==> src/rtl/conf_loader_pkg.sv <==
// Shared constants, header/payload field positions and FSM encoding for the
// PE configuration loader.
package conf_loader_pkg;

  localparam int CONF_ALU_W = 4;
  localparam int CONF_SEL_W = 3;
  localparam int CONF_SE_W  = 10;
  localparam int CONF_W     = CONF_ALU_W + 2 * CONF_SEL_W + CONF_SE_W;

  localparam logic [3:0] HDR_OP = 4'hA;

  localparam int HDR_OP_HI    = 31;
  localparam int HDR_OP_LO    = 28;
  localparam int HDR_START_HI = 15;
  localparam int HDR_START_LO = 8;
  localparam int HDR_COUNT_HI = 7;
  localparam int HDR_COUNT_LO = 0;

  localparam int PL_HI = CONF_W - 1;
  localparam int PL_LO = 0;

  // Field order matches the payload word, so a payload slice casts directly.
  typedef struct packed {
    logic [CONF_ALU_W-1:0] alu;
    logic [CONF_SEL_W-1:0] sel_a;
    logic [CONF_SEL_W-1:0] sel_b;
    logic [CONF_SE_W-1:0]  se;
  } conf_t;

  typedef enum logic [1:0] {
    ST_IDLE   = 2'd0,
    ST_LOAD   = 2'd1,
    ST_DRAIN  = 2'd2,
    ST_COMMIT = 2'd3
  } state_t;

endpackage

==> src/rtl/conf_loader_bank.sv <==
// One PE's configuration storage: a shadow register written by the loader and
// an active register that takes the shadow value on commit.
module conf_bank
  import conf_loader_pkg::*;
(
  input  logic  clk,
  input  logic  rst_n,
  input  logic  wr_en,
  input  logic  commit,
  input  conf_t wr_data,
  output conf_t active
);

  conf_t shadow_reg;
  conf_t active_reg;

  always_ff @(posedge clk or negedge rst_n) begin
    if (!rst_n) begin
      shadow_reg <= '0;
      active_reg <= '0;
    end else begin
      if (wr_en) shadow_reg <= wr_data;
      if (commit) active_reg <= shadow_reg;
    end
  end

  assign active = active_reg;

endmodule

==> src/rtl/conf_loader.sv <==
// Host-driven configuration loader: parses header/payload bursts into per-PE
// shadow registers and commits them to the active bank atomically.
module conf_loader
  import conf_loader_pkg::*;
#(
  parameter int NPE = 8
) (
  input  logic                      clk,
  input  logic                      rst_n,
  input  logic [31:0]               in_data,
  input  logic                      in_valid,
  output logic                      in_ready,
  input  logic                      in_err_clr,
  output logic [NPE*CONF_ALU_W-1:0] out_conf_alu,
  output logic [NPE*CONF_SEL_W-1:0] out_conf_sel_a,
  output logic [NPE*CONF_SEL_W-1:0] out_conf_sel_b,
  output logic [NPE*CONF_SE_W-1:0]  out_conf_se,
  output logic                      out_busy,
  output logic                      out_commit,
  output logic                      out_err
);

  localparam logic [8:0] NPE_9 = 9'(NPE);

  state_t     state_reg, state_next;
  logic [7:0] ptr_reg, ptr_next;
  logic [7:0] cnt_reg, cnt_next;
  logic       err_reg, err_next;
  logic       load_we;
  logic       commit;
  logic       err_event;

  logic [3:0] hdr_op;
  logic [7:0] hdr_start;
  logic [7:0] hdr_count;
  logic [8:0] hdr_sum;
  conf_t      payload;
  logic       unused_bits;

  assign hdr_op      = in_data[HDR_OP_HI:HDR_OP_LO];
  assign hdr_start   = in_data[HDR_START_HI:HDR_START_LO];
  assign hdr_count   = in_data[HDR_COUNT_HI:HDR_COUNT_LO];
  assign hdr_sum     = {1'b0, hdr_start} + {1'b0, hdr_count};
  assign payload     = conf_t'(in_data[PL_HI:PL_LO]);
  assign unused_bits = ^in_data[27:20];

  always_ff @(posedge clk or negedge rst_n) begin
    if (!rst_n) begin
      state_reg <= ST_IDLE;
      ptr_reg   <= '0;
      cnt_reg   <= '0;
      err_reg   <= 1'b0;
    end else begin
      state_reg <= state_next;
      ptr_reg   <= ptr_next;
      cnt_reg   <= cnt_next;
      err_reg   <= err_next;
    end
  end

  always_comb begin
    state_next = state_reg;
    ptr_next   = ptr_reg;
    cnt_next   = cnt_reg;
    err_next   = err_reg;
    load_we    = 1'b0;
    commit     = 1'b0;
    err_event  = 1'b0;
    in_ready   = 1'b1;
    case (state_reg)
      ST_IDLE: begin
        if (in_valid) begin
          if (hdr_op != HDR_OP || hdr_count == 8'd0) begin
            err_event = 1'b1;
          end else if (hdr_sum > NPE_9) begin
            // Overrunning burst: flag it but still swallow its payload words.
            err_event  = 1'b1;
            cnt_next   = hdr_count;
            state_next = ST_DRAIN;
          end else begin
            ptr_next   = hdr_start;
            cnt_next   = hdr_count;
            state_next = ST_LOAD;
          end
        end
      end
      ST_LOAD: begin
        if (in_valid) begin
          load_we  = 1'b1;
          ptr_next = ptr_reg + 8'd1;
          cnt_next = cnt_reg - 8'd1;
          if (cnt_reg == 8'd1) state_next = ST_COMMIT;
        end
      end
      ST_DRAIN: begin
        if (in_valid) begin
          cnt_next = cnt_reg - 8'd1;
          if (cnt_reg == 8'd1) state_next = ST_IDLE;
        end
      end
      ST_COMMIT: begin
        in_ready   = 1'b0;
        commit     = 1'b1;
        state_next = ST_IDLE;
      end
      default: state_next = ST_IDLE;
    endcase
    // A new error outranks a simultaneous clear.
    if (err_event) err_next = 1'b1;
    else if (in_err_clr) err_next = 1'b0;
  end

  assign out_busy   = (state_reg != ST_IDLE);
  assign out_commit = commit;
  assign out_err    = err_reg;

  for (genvar gi = 0; gi < NPE; gi++) begin : g_pe
    conf_t bank_active;

    conf_bank u_bank (
      .clk     (clk),
      .rst_n   (rst_n),
      .wr_en   (load_we && (ptr_reg == 8'(gi))),
      .commit  (commit),
      .wr_data (payload),
      .active  (bank_active)
    );

    assign out_conf_alu[gi*CONF_ALU_W +: CONF_ALU_W]   = bank_active.alu;
    assign out_conf_sel_a[gi*CONF_SEL_W +: CONF_SEL_W] = bank_active.sel_a;
    assign out_conf_sel_b[gi*CONF_SEL_W +: CONF_SEL_W] = bank_active.sel_b;
    assign out_conf_se[gi*CONF_SE_W +: CONF_SE_W]      = bank_active.se;
  end

endmodule

==> config.mk <==
export PLATFORM = asap7
export DESIGN_NAME = conf_loader
export DESIGN_NICKNAME = d
export VERILOG_FILES = /design/src/rtl/conf_loader_pkg.sv /design/src/rtl/conf_loader_bank.sv /design/src/rtl/conf_loader.sv
export SDC_FILE = /design/constraint.sdc
export NUM_CORES = 1
export LEC_CHECK = 0
export BUFFER_PORTS_ARGS = -buffer_cell BUFx2_ASAP7_75t_R
export CAP_MARGIN = 10
export CORE_AREA = 1 1 21.4 21.6
export CORNER = WC
export CTS_BUF_LIST = BUFx8_ASAP7_75t_R
export DETAILED_ROUTE_END_ITERATION = 10
export DIE_AREA = 0 0 22.4 22.6
export PLACE_DENSITY = 0.77
export SETUP_SLACK_MARGIN = 40.0
export SYNTH_ARGS = -nofsm -noshare
export SYNTH_HDL_FRONTEND = slang
export SYNTH_HIERARCHICAL = 1
export SYNTH_MINIMUM_KEEP_SIZE = 0
export SYNTH_SLANG_ARGS = --single-unit
==> constraint.sdc <==
# times in ps, capacitances in fF
create_clock -name clk -period 650 [get_ports clk]
set_input_delay 65 -clock clk [delete_from_list [all_inputs] [get_ports clk]]
set_output_delay 65 -clock clk [all_outputs]
set_load 1 [all_outputs]
---- Yosys cells after proc, flatten, opt, wreduce, memory -nomap -nowiden ----
Cells that the tools add are included.
storage, ports and cells
  bits in registers ....................... 339
  word-level logic and storage cells ...... 139
operators by class
  $add $sub $neg .......................... 3
  magnitude comparators ................... 1
  eq/ne operators ......................... 20
  multiplexer cells ....................... 27
  reduce and logical (&&, ||, !) cells .... 20
operators by type and width
  operator                                                                          number
  8-bit 2-to-1 mux                                                                  7
  8-bit by 3-bit == test with 1-bit output (second input constant)                  4
  8-bit case mux with 2 select lines                                                2
  8-bit by 1-bit == test with 1-bit output (second input constant)                  2
  8-bit by 2-bit == test with 1-bit output (second input constant)                  2
  8-bit logical NOT                                                                 2
  2-bit 2-to-1 mux                                                                  7
  2-bit != test (second input constant)                                             7
  1-bit 2-to-1 mux                                                                  10
  8-bit by 8-bit adder with 9-bit output                                            1
  9-bit by 4-bit greater-than comparator with 1-bit output (second input constant)  1
  8-bit by 1-bit adder with 8-bit output (second input constant)                    1
  1-bit logical AND                                                                 8
  2-bit case mux with 4 select lines                                                1
  2-bit nonzero test                                                                4
  8-bit by 1-bit subtractor with 8-bit output (second input constant)               1
  6-bit AND reduction                                                               1
  5-bit AND reduction                                                               1
  2-bit == test (second input constant)                                             2
  4-bit != test (second input constant)                                             1
  4-bit AND reduction                                                               1
  2-bit by 1-bit == test with 1-bit output (second input constant)                  1
  2-bit logical NOT                                                                 1
  2-bit by 1-bit != test with 1-bit output (second input constant)                  1
  2 further kinds                                                                   2

---- Depth between registers and ports, before layout ----
Gate-level depths: netlist of run 1.
  word-level depth ........................ 7
  gate-level depth with buffers ........... 10
  depth with buffers taken out ............ 7

---- By module ----
Netlist of run 1, hierarchy kept.
by module, submodules not included
  module       times used  cells each  area an instance (µm²)
  conf_bank    8           149         24.582
  conf_loader  1           238         28.781

---- Worst setup path before layout of run 1 ----
Ideal clock, no wire load.
  kind .................................... flip-flop to flip-flop
  start point ............................. register state_reg[0]
  end point ............................... register g_pe[0].u_bank.active_reg (netlist bit g_pe[0].u_bank/active[0])
  data arrival time ....................... 519.1 ps
  path slack .............................. 96.8 ps
  cell stages (with the launch flop) ...... 7
  buffers on the path ..................... 3
  period minus slack after synthesis ...... 553.2 ps
  cell sequence ........................... DFFASRHQNx1 -> BUFx2 -> OR2x2 -> BUFx2 -> INVx1 -> BUFx3 -> OA21x2
on the way
  longest elaborated chain between the ends .. 2
ends and longest elaborated chain
  item                      RTL line                RTL
  start: declaration        conf_loader.sv:25       state_t state_reg, state_next;
  start signal: assignment  conf_loader.sv:54       state_reg <= state_next;
  2-bit == test             conf_loader.sv:70       case (state_reg)
  1-bit 2-to-1 mux          conf_loader.sv:70
  net out_commit            conf_loader.sv:19       output logic out_commit,
  end signal: assignment    conf_loader_bank.sv:23  if (commit) active_reg <= shadow_reg;
  end: declaration          conf_loader_bank.sv:15  conf_t active_reg;
The timed path passes the listed nets, and every way through them passes these cells.
A chain may end at the register's enable or synchronous reset.

---- Final worst setup path of run 1 ----
  start point ............................. register state_reg[1]
  end point ............................... output port out_commit
on the way
  longest elaborated chain between the ends .. 2
ends and longest elaborated chain
  item              RTL line
  2-bit == test     conf_loader.sv:70
  1-bit 2-to-1 mux  conf_loader.sv:70
  end: declaration  conf_loader.sv:19
Every way passes these cells.

==> results of run 1 <==
-- layer usage --
layer / routed length, um / global-route usage (%)
M2: 1610 / 25.9
M5: 193 / 3.30
M4: 541 / 2.70
M7: 0 / 0
M6: 0 / 0
M3: 2170 / 21.4
-- synthesized netlist by cell type (10+ instances only) --
| library cell | instances | area, um2 |
|---|---|---|
| AND2x2 | 10 | 0.875 |
| AND3x1 | 16 | 1.40 |
| AND4x1 | 15 | 1.53 |
| AO21x1 | 22 | 1.92 |
| AO21x2 | 160 | 16.3 |
| BUFx2 | 22 | 1.60 |
| BUFx3 | 26 | 2.27 |
| BUFx6f | 34 | 4.96 |
| DFFASRHQNx1 | 339 | 129 |
| INVx1 | 180 | 7.87 |
| NAND2x1 | 165 | 14.4 |
| NOR2x1 | 171 | 15.0 |
| OA21x2 | 168 | 17.1 |
| OR3x1 | 16 | 1.40 |
| OR4x1 | 11 | 1.12 |
-- cell type report --
class	count	area, um2
Tap cell	152	4.43
Multi-Input combinational cell	816	79.4
Clock inverter	20	0.977
Tie cell	339	14.8
Inverter	181	7.98
Clock buffer	54	9.45
Timing Repair Buffer	241	18.4
Fill cell	2160	154
Sequential cell	339	129
-- worst register-to-register path: stages, from the launching register on --
cell and delay (ps):
DFFASRHQNx1 138, INVx1 39, AND3x1 53, AND3x1 56, AND4x1 50, BUFx3 88, NOR2x1 74, AO21x2 46
-- how the worst min path moves through the flow --
stage,end,depth (start not counted)
2_1_floorplan,cnt_reg[0]$_DFFE_PN0P_,0
3_3_place_gp,out_err$_DFFE_PN0P_,2
3_5_place_dp,out_err$_DFFE_PN0P_,2
4_1_cts,g_pe[1].u_bank/shadow_reg[18]$_DFFE_PN0P_,2
5_1_grt,g_pe[7].u_bank/shadow_reg[16]$_DFFE_PN0P_,2
6_report,g_pe[7].u_bank/shadow_reg[16]$_DFFE_PN0P_,2
-- what timing repair did --
action / in CTS / in global routing
hold buffers: 10 / 1
endpoints found under the setup margin: 0 / 0
endpoints found under the hold margin: 84 / 5
-- power by group --
| part | switching, mW | internal [mW] | total (mW) |
|---|---|---|---|
| clock network | 0.169 | 0.224 | 0.393 |
| registers | 0.0144 | 0.368 | 0.383 |
| logic | 0.0679 | 0.0420 | 0.112 |
-- kinds of logic (layout without fill, tap and decap cells) --
group                    Yosys count  count (layout)  synth area share, %
buffers and inverters            266             496                 7.59
AND/OR/NAND/NOR                  416             416                 16.4
flip-flops                       339             339                 57.0
adder cells (fa/ha/maj)            2               2                0.116
other                              9             339                0.175
AO/OA/AOI/OAI                    393             393                 18.3
XOR/XNOR                           5               5                0.362
-- through the flow --
stage	instances	total power, mW	hold slack, ps	instance area (um2)	worst slack [ps]
after global placement	2057	0.499	79.6	253	103
after floorplan	1760	0.468	36.8	240	96.8
final	2142	0.888	5.99	264	85.8
after detailed placement	2057	0.501	80.1	253	98.1
after global routing	2142	0.916	0.267	264	59.1
after CTS	2141	0.890	0.653	264	83.9
==> results.cfg, run 1 <==
[clock_tree]
cts.sinks = 339
clock_latency_ps = 121
cts-root-buf = BUFx8
h-tree-depth = 2
clkTransAtPathRegs_ps = 22
clock_path_buffers = 3
cts_tree = done
cts_setup_buffers = 0
numCtsBuffers = 42

[synthesis]
synth.distinct_cells = 40
post_synth.cell_area_avg_um2 = 0.158
synth_top_flop_cell = DFFASRHQNx1
synth_area_um2 = 225
synthCells = 1430
async_flop_share_pct = 100
yosysWarnings = 40
synth_seq_cells = 339
seq_area_frac_synth_pct = 57.0

[global_routing]
grt_pass1_wl_um = 7060
grt.overflow.total = 0
grt_pass1_vias = 13301
grt_usage_pct = 10.8
grt_max_degree = 72

[layout]
syn2layout_area_growth_pct = 17.1
fin_nets = 1996
post-route-util_pct = 63.2
layout_common_cells = DFFASRHQNx1 (339), TIEHIx1 (339), BUFx2 (216)
drive_above_1_share_pct = 33.3
diodes = 0

[job]
max_cap_viol_count = 0

[sta]
tns_ps = 0
worst_slew_pin_slew_ps = 251
rsz0062_at_grt = false
report.final.slew_viol_count = 0
period_minus_slack_ps = 564
finalHoldViolCount = 0
fin_crit_sh_pct = 86.8
max-slew-margin-rel_pct = 21.5
finClkSkew_ps = 8.21
setup_viol = 0
max_freq_mhz = 1770

[critical_path]
crit_path_end_kind = output pin
slowest_stage = DFFASRHQNx1
crit_end = out_commit
crit_buf_inv = 2
cp_top_family = buffers and inverters
crit_type = flop to output pin
worstRegToRegCells = 7
max_stage_delay_ps = 144
r2r_setup_slack_ps = 94
r2r_end = g_pe[6].u_bank/shadow_reg[9]$_DFFE_PN0P_
cp_cell_sequence = OR2x2 > INVx4 > BUFx2
worst_setup_path_start_kind = flop
rr_startpoint = state_reg[0]$_DFFE_PN0P_
cp_max_fo = 49
critPathLaunch = state_reg[1]$_DFFE_PN0P_
required_ps = 585
cp_num_cells = 3
cp.arrival_ps = 499

[die]
pin_count = 200
die_y_um = 22.6
die_x_um = 22.4
start_util_pct = 54.0
core-area_um2 = 418
rows = 76
die_area_um2 = 506

[route]
drc = 0
vias = 14593
wl_um = 4520
wl_per_cell_um = 2.11
drt_iter0_drc = 390
drt_pass1_iterations = 5
ant_nets = 0
via_per_inst = 6.81

[placement]
port_buffers = 191
gp_congestion = 0.573
hpwlAfterDp_um = 3060

[pwr]
vdd_drop_max_mv = 1.50
leakagePower_nw = 2830
power_density_nw_per_um2 = 3360

[worst_hold_path]
hold_path_startpoint = in_data[16]
hold_path_class = input port to flop

[outcome]
outcome = complete, no violations
No activity file was read; power rests on OpenSTA's default activity.
==> run 2: changes to the inputs <==
- CORE_AREA: 1 1 21.4 21.6 -> 1 1 21.1 21.3
- DIE_AREA: 0 0 22.4 22.6 -> 0 0 22.1 22.3
- SYNTH_HIERARCHICAL: 1 -> unset
- SYNTH_MINIMUM_KEEP_SIZE: 0 -> unset
==> run 2 against run 1 <==
Critical path depth rose by 1. Clock skew is 1.4 ps higher. Sequential share of layout area grew 0.79 points. Via count down 0.73%. Power rose by 63%. Fmax fell by 0.33%. Largest cell class unchanged. Combinational power grew to 4.0 times the previous value. Largest power group is now sequential cells.
==> results.cfg, run 2 <==
[sta]
tns_ps = 0
finClkSkew_ps = 9.61
setup_viol = 0
max_freq_mhz = 1770
finalHoldViolCount = 0
report.final.slew_viol_count = 0
setup_slack_ps = 83.9
period_minus_slack_ps = 566
rsz0062_at_grt = false
worst_slew_pin_slew_ps = 270
max-slew-margin-rel_pct = 15.7
hold_slack_ps = 1.70
fin_crit_sh_pct = 87.1

[layout]
layout_common_cells = DFFASRHQNx1 (339), TIEHIx1 (339), BUFx2 (220)
multi_input_area_um2 = 75.8
fin_nets = 1983
post-route-util_pct = 64.9
fillCellCount = 2106
diodes = 0
drive_above_1_share_pct = 25.6
syn2layout_area_growth_pct = 18.2
register_area_um2 = 129

[clock_tree]
clock_path_buffers = 3
clkTransAtPathRegs_ps = 23
cts_tree = done
cts-resized-gates = 0
numCtsBuffers = 41
cts.sinks = 339
clock_latency_ps = 120
cts-root-buf = BUFx8
h-tree-depth = 2

[route]
drt_iter0_drc = 348
drc = 0
wl_per_cell_um = 2.10
via_per_inst = 6.84
wl_um = 4460
ant_nets = 0
vias = 14487
drt_pass1_iterations = 4

[global_routing]
grt_pass1_wl_um = 7010
grt_max_degree = 91
grt.overflow.total = 0
grt_usage_pct = 11.0
grt_pass1_vias = 13085

[job]
max_cap_viol_count = 0

[critical_path]
crit_top_cell = BUFx2
slowest_stage = DFFASRHQNx1
cp.arrival_ps = 501
cp_max_fo = 56
crit_path_end_kind = output pin
cp_cell_sequence = BUFx2 > OR2x2 > INVx4 > BUFx2
max_stage_delay_ps = 93
r2r_setup_slack_ps = 106
crit_type = flop to output pin
required_ps = 585
worst_setup_path_start_kind = flop

[die]
die_y_um = 22.3
rows = 74
die_area_um2 = 493
pin_count = 200
start_util_pct = 54.9
die_x_um = 22.1
core-area_um2 = 400

[synthesis]
yosysWarnings = 1
post_synth.cell_area_avg_um2 = 0.155
synth.distinct_cells = 37
seq_area_frac_synth_pct = 58.4
synth_top_area_cell = DFFASRHQNx1
synth_seq_cells = 339
synth_area_um2 = 220
synthCells = 1417
synth_top_flop_cell = DFFASRHQNx1
yosysMostFrequentCell = DFFASRHQNx1
synth.top_cell.area_share_pct = 58.4
async_flop_share_pct = 100
ys_top_cells_by_area = DFFASRHQNx1 (58%), OA21x2 (7.9%), AO21x1 (7.1%), NAND2x1 (6.6%), NOR2x1 (6.5%)
synthTopCellsByCount = DFFASRHQNx1 (339), INVx1 (186), AO21x1 (179)

[pwr]
leakagePower_nw = 2610
swShare_pct = 29.0
netSwitchingPower_mw = 0.420
power_frac_clock_pct = 25.3
vdd_drop_max_mv = 2.00
p_int_mw = 1.02
p_comb_share_pct = 30.7
power_density_nw_per_um2 = 5570
seqPwrFrac_pct = 44.0

[placement]
gp_congestion = 0.547
port_buffers = 191
hpwlAfterDp_um = 3010
dp_slack_ps = 75.1

[outcome]
outcome = complete, no violations

[worst_hold_path]
hold_path_class = input port to async pin
run 2: cell types whose count changed after synthesis, sizes merged, moves of 4 or more:
cell and change:
BUF +9, OR3 -9, TIEHI -8, NOR2 -7, INV +6, OA211 +6, OR4 -6, AND2 -4
run 2: final timing paths:
path | startpoint | end | cells past startpoint
worst max-delay path | state_reg[0]$_DFFE_PN0P_ | out_commit | 4
worst min-delay path | rst_n | g_pe[7].u_bank.active[15]$_DFFE_PN0P_ | 3
worst max register to register | state_reg[0]$_DFFE_PN0P_ | g_pe[0].u_bank.shadow_reg[10]$_DFFE_PN0P_ | 7
worst min register to register | ptr_reg[7]$_DFFE_PN0P_ | ptr_reg[7]$_DFFE_PN0P_ | 1
max in group asynchronous | rst_n | g_pe[3].u_bank.shadow_reg[17]$_DFFE_PN0P_ | 4
min in group clk | in_data[0] | g_pe[1].u_bank.shadow_reg[0]$_DFFE_PN0P_ | 2
run 2: layout make-up:
| class | instances | area share, % |
|---|---|---|
| Clock buffer | 49 | 3.30 |
| Clock inverter | 16 | 0.292 |
| Inverter | 187 | 3.17 |
| Multi-Input combinational cell | 796 | 29.2 |
| Sequential cell | 339 | 49.5 |
| Tap cell | 148 | 1.66 |
| Tie cell | 339 | 5.71 |
| Timing Repair Buffer | 243 | 7.21 |
run 2: per-layer routing:
layer  track usage [%]  vias to the layer above  routed length [um]
M1                   -                     5227                   -
M2                26.7                     8135                1570
M3                21.7                      959                2200
M4                3.26                      166                 539
M5                2.60                        0                 151
M6                   0                        0                   0
M7                   0                        -                   0
run 2: kinds of logic after synthesis:
logic type / Yosys count / synth area share (%)
AOI/OAI and AO/OA: 398 / 18.0
and+or+nand+nor: 388 / 15.8
DFF: 339 / 58.4
buffers and inverters: 281 / 7.04
xor gates and xnor gates: 7 / 0.511
adders and majority gates: 3 / 0.179
other: 1 / 0.0199
run 2: per-stage QoR:
| step | std cells | area [um2] | power, mW |
|---|---|---|---|
| 2_1_floorplan | 1755 | 235 | 0.919 |
| 3_3_place_gp | 2040 | 250 | 1.08 |
| 3_5_place_dp | 2040 | 250 | 1.09 |
| 4_1_cts | 2112 | 259 | 1.45 |
| 5_1_grt | 2117 | 260 | 1.50 |
| 6_report | 2117 | 260 | 1.45 |
run 2: power by group through the flow:
stage | combinational, mW | clock [mW] | sequential [mW]
CTS | 0.449 | 0.369 | 0.636
detailed placement | 0.446 | 0 | 0.645
floorplan | 0.281 | 0 | 0.638
global route | 0.472 | 0.385 | 0.642
global placement | 0.441 | 0 | 0.643
finish | 0.444 | 0.366 | 0.636
run 2: what timing repair did:
item | CTS | global route
setup buffers | 0 | 0
hold buffers | 7 | 5
hold endpoints to repair | 99 | 15
run 2: critical path: cells and delay by family (launching register included):
| kind | cells | cell delay (ps) |
|---|---|---|
| buffers and inverters | 3 | 208 |
| flip-flops | 1 | 93 |
| AND/OR/NAND/NOR | 1 | 53 |
==> run 3: changes to the inputs <==
--- a/config.mk
+++ b/config.mk
@@ -11,3 +11,2 @@
 export CORNER = WC
-export CTS_BUF_LIST = BUFx8_ASAP7_75t_R
 export DETAILED_ROUTE_END_ITERATION = 10
==> constraint.sdc (replaced) <==
# times in ps, capacitances in fF
create_clock -name clk -period 650 [get_ports clk]
set_input_delay 32.5 -clock clk [delete_from_list [all_inputs] [get_ports clk]]
set_output_delay 32.5 -clock clk [all_outputs]
set_load 1 [all_outputs]
==> run 3 against run 2 <==
Flip-flop and latch count did not move. First-iteration DRC count is 16% higher. Critical endpoint unchanged. Clock power up 7.7%. Routed wire length increased by 3.8%. Utilization up 1.3 points.
==> results.cfg, run 3 (synthesis results as in run 2) <==
[critical_path]
max_stage_delay_ps = 139
cp_max_fo = 46
required_ps = 618
critPathLaunch = state_reg[1]$_DFFE_PN0P_
crit_buf_inv = 3
crit_path_end_kind = output pin
slowest_stage = DFFASRHQNx1
rr_startpoint = state_reg[1]$_DFFE_PN0P_
crit_type = flop to output pin
cp_top_family = buffers and inverters
worst_setup_path_start_kind = flop
cp_cell_sequence = OR2x2 > CKINVDCx8 > BUFx10 > BUFx2
cp.arrival_ps = 543

[route]
drt_pass1_iterations = 4
vias = 14774
wl_per_cell_um = 2.13
ant_nets = 0
via_per_inst = 6.80
drt_iter0_drc = 403
wl_um = 4620
drc = 0

[global_routing]
grt_pass1_wl_um = 7120
grt_max_degree = 86
grt_usage_pct = 11.3
grt_pass1_vias = 13159
grt.m2_usage_pct = 27.0
gr-usage-m4_pct = 3.00
grt.overflow.total = 0
grt_util_m3_pct = 22.8
busiest_layer = M2

[clock_tree]
clock_path_buffers = 3
cts_setup_buffers = 0
h-tree-depth = 2
numCtsBuffers = 42
cts-root-buf = BUFx4
cts_tree = done
clkTransAtPathRegs_ps = 23
cts.sinks = 339
clock_latency_ps = 146

[die]
die_area_um2 = 493
core-area_um2 = 400
rows = 74
start_util_pct = 54.9
die_y_um = 22.3
die_x_um = 22.1
pin_count = 200

[worst_hold_path]
hold_path_class = input port to flop
hold_path_startpoint = in_data[11]

[sta]
max_freq_mhz = 1740
report.final.slew_viol_count = 0
worst_slew_pin_slew_ps = 244
hold_slack_ps = 14.6
rsz0062_at_grt = false
tns_ps = 0
finalHoldViolCount = 0
period_minus_slack_ps = 575
setup_viol = 0
max-slew-margin-rel_pct = 23.7
finClkSkew_ps = 10.5
fin_crit_sh_pct = 88.5

[layout]
drive_above_1_share_pct = 28.4
register_area_um2 = 129
fin_nets = 2036
fillCellCount = 2027
diodes = 0
multi_input_area_um2 = 75.8
layout_common_cells = DFFASRHQNx1 (339), TIEHIx1 (339), BUFx2 (288)
syn2layout_area_growth_pct = 20.5

[job]
max_cap_viol_count = 0

[outcome]
outcome = complete, no violations

[placement]
hpwlAfterDp_um = 2950
gp_congestion = 0.558
port_buffers = 191

[pwr]
vdd_drop_max_mv = 2.00
seqPwrFrac_pct = 43.0
leakagePower_nw = 2680
p_comb_share_pct = 30.3
swShare_pct = 28.6
p_int_mw = 1.05
netSwitchingPower_mw = 0.424
power_frac_clock_pct = 26.6
power_density_nw_per_um2 = 5590
## run 3: cell types whose count changed in the layout (fill, tap and decap cells not counted)
cell	change
BUFx5	+4
CKINVDCx8	+1
BUFx2	+68
INVx4	-1
INVx2	-2
BUFx8	-2
BUFx4	+5
BUFx3	-3
BUFx10	+4
BUFx6f	-4
INVx1	-13
## run 3: through the flow
| stage | setup slack (ps) | std cells | area [um2] | power (mW) | utilization, % |
|---|---|---|---|---|---|
| after global routing | 49.4 | 2174 | 265 | 1.53 | 66.2 |
| after detailed placement | 104 | 2027 | 249 | 1.09 | 62.1 |
| final | 74.6 | 2174 | 265 | 1.48 | 66.2 |
| after floorplan | 188 | 1755 | 235 | 0.919 | - |
| after global placement | 110 | 2027 | 249 | 1.08 | 62.1 |
| after CTS | 45.5 | 2172 | 264 | 1.49 | 66.1 |
## run 3: area by class of cell
cell class	count	area share, %
Multi-Input combinational cell	796	28.6
Clock buffer	69	3.87
Timing Repair Buffer	295	8.53
Inverter	187	3.20
Tap cell	148	1.63
Tie cell	339	5.60
Clock inverter	1	0.0275
Sequential cell	339	48.5
## run 3: timing repair
item	in CTS	in global routing
hold buffers	75	2
hold endpoints to repair	237	6
setup endpoints to repair	1	1
pin swaps	0	0
cloned	0	0
## run 3: path summary, 6_finish.rpt
check / endpoint / cells after the start / slack [ps]
min in group asynchronous: g_pe[3].u_bank.active[19]$_DFFE_PN0P_ / 6 / 25
min reg2reg: ptr_reg[7]$_DFFE_PN0P_ / 1 / 87
max: out_commit / 4 / 75
max in group asynchronous: g_pe[0].u_bank.active[13]$_DFFE_PN0P_ / 6 / 519
max reg2reg: g_pe[2].u_bank.shadow_reg[16]$_DFFE_PN0P_ / 7 / 88
min: ptr_reg[3]$_DFFE_PN0P_ / 6 / 15
## run 3: power groups by stage
stage                     Clock [mW]  Combinational, mW  Sequential (mW)
after floorplan                    0              0.281            0.638
after global placement             0              0.439            0.644
after detailed placement           0              0.443            0.647
after CTS                      0.397              0.452            0.637
after global routing           0.414              0.474            0.643
final                          0.394              0.449            0.637
## run 3: metal layers
layer	vias up	routed length [um]	part of all wire, %
M1	5337	-	-
M5	0	140	3.0
M3	1096	2310	50
M4	164	596	13
M7	-	0	0
M6	0	0	0
M2	8177	1570	34
## run 3: worst min-delay path: stages
cell     delay (ps)
BUFx2            23
BUFx2            26
BUFx2            39
AOI21x1          18
OA211x2          33
AOI21x1          12
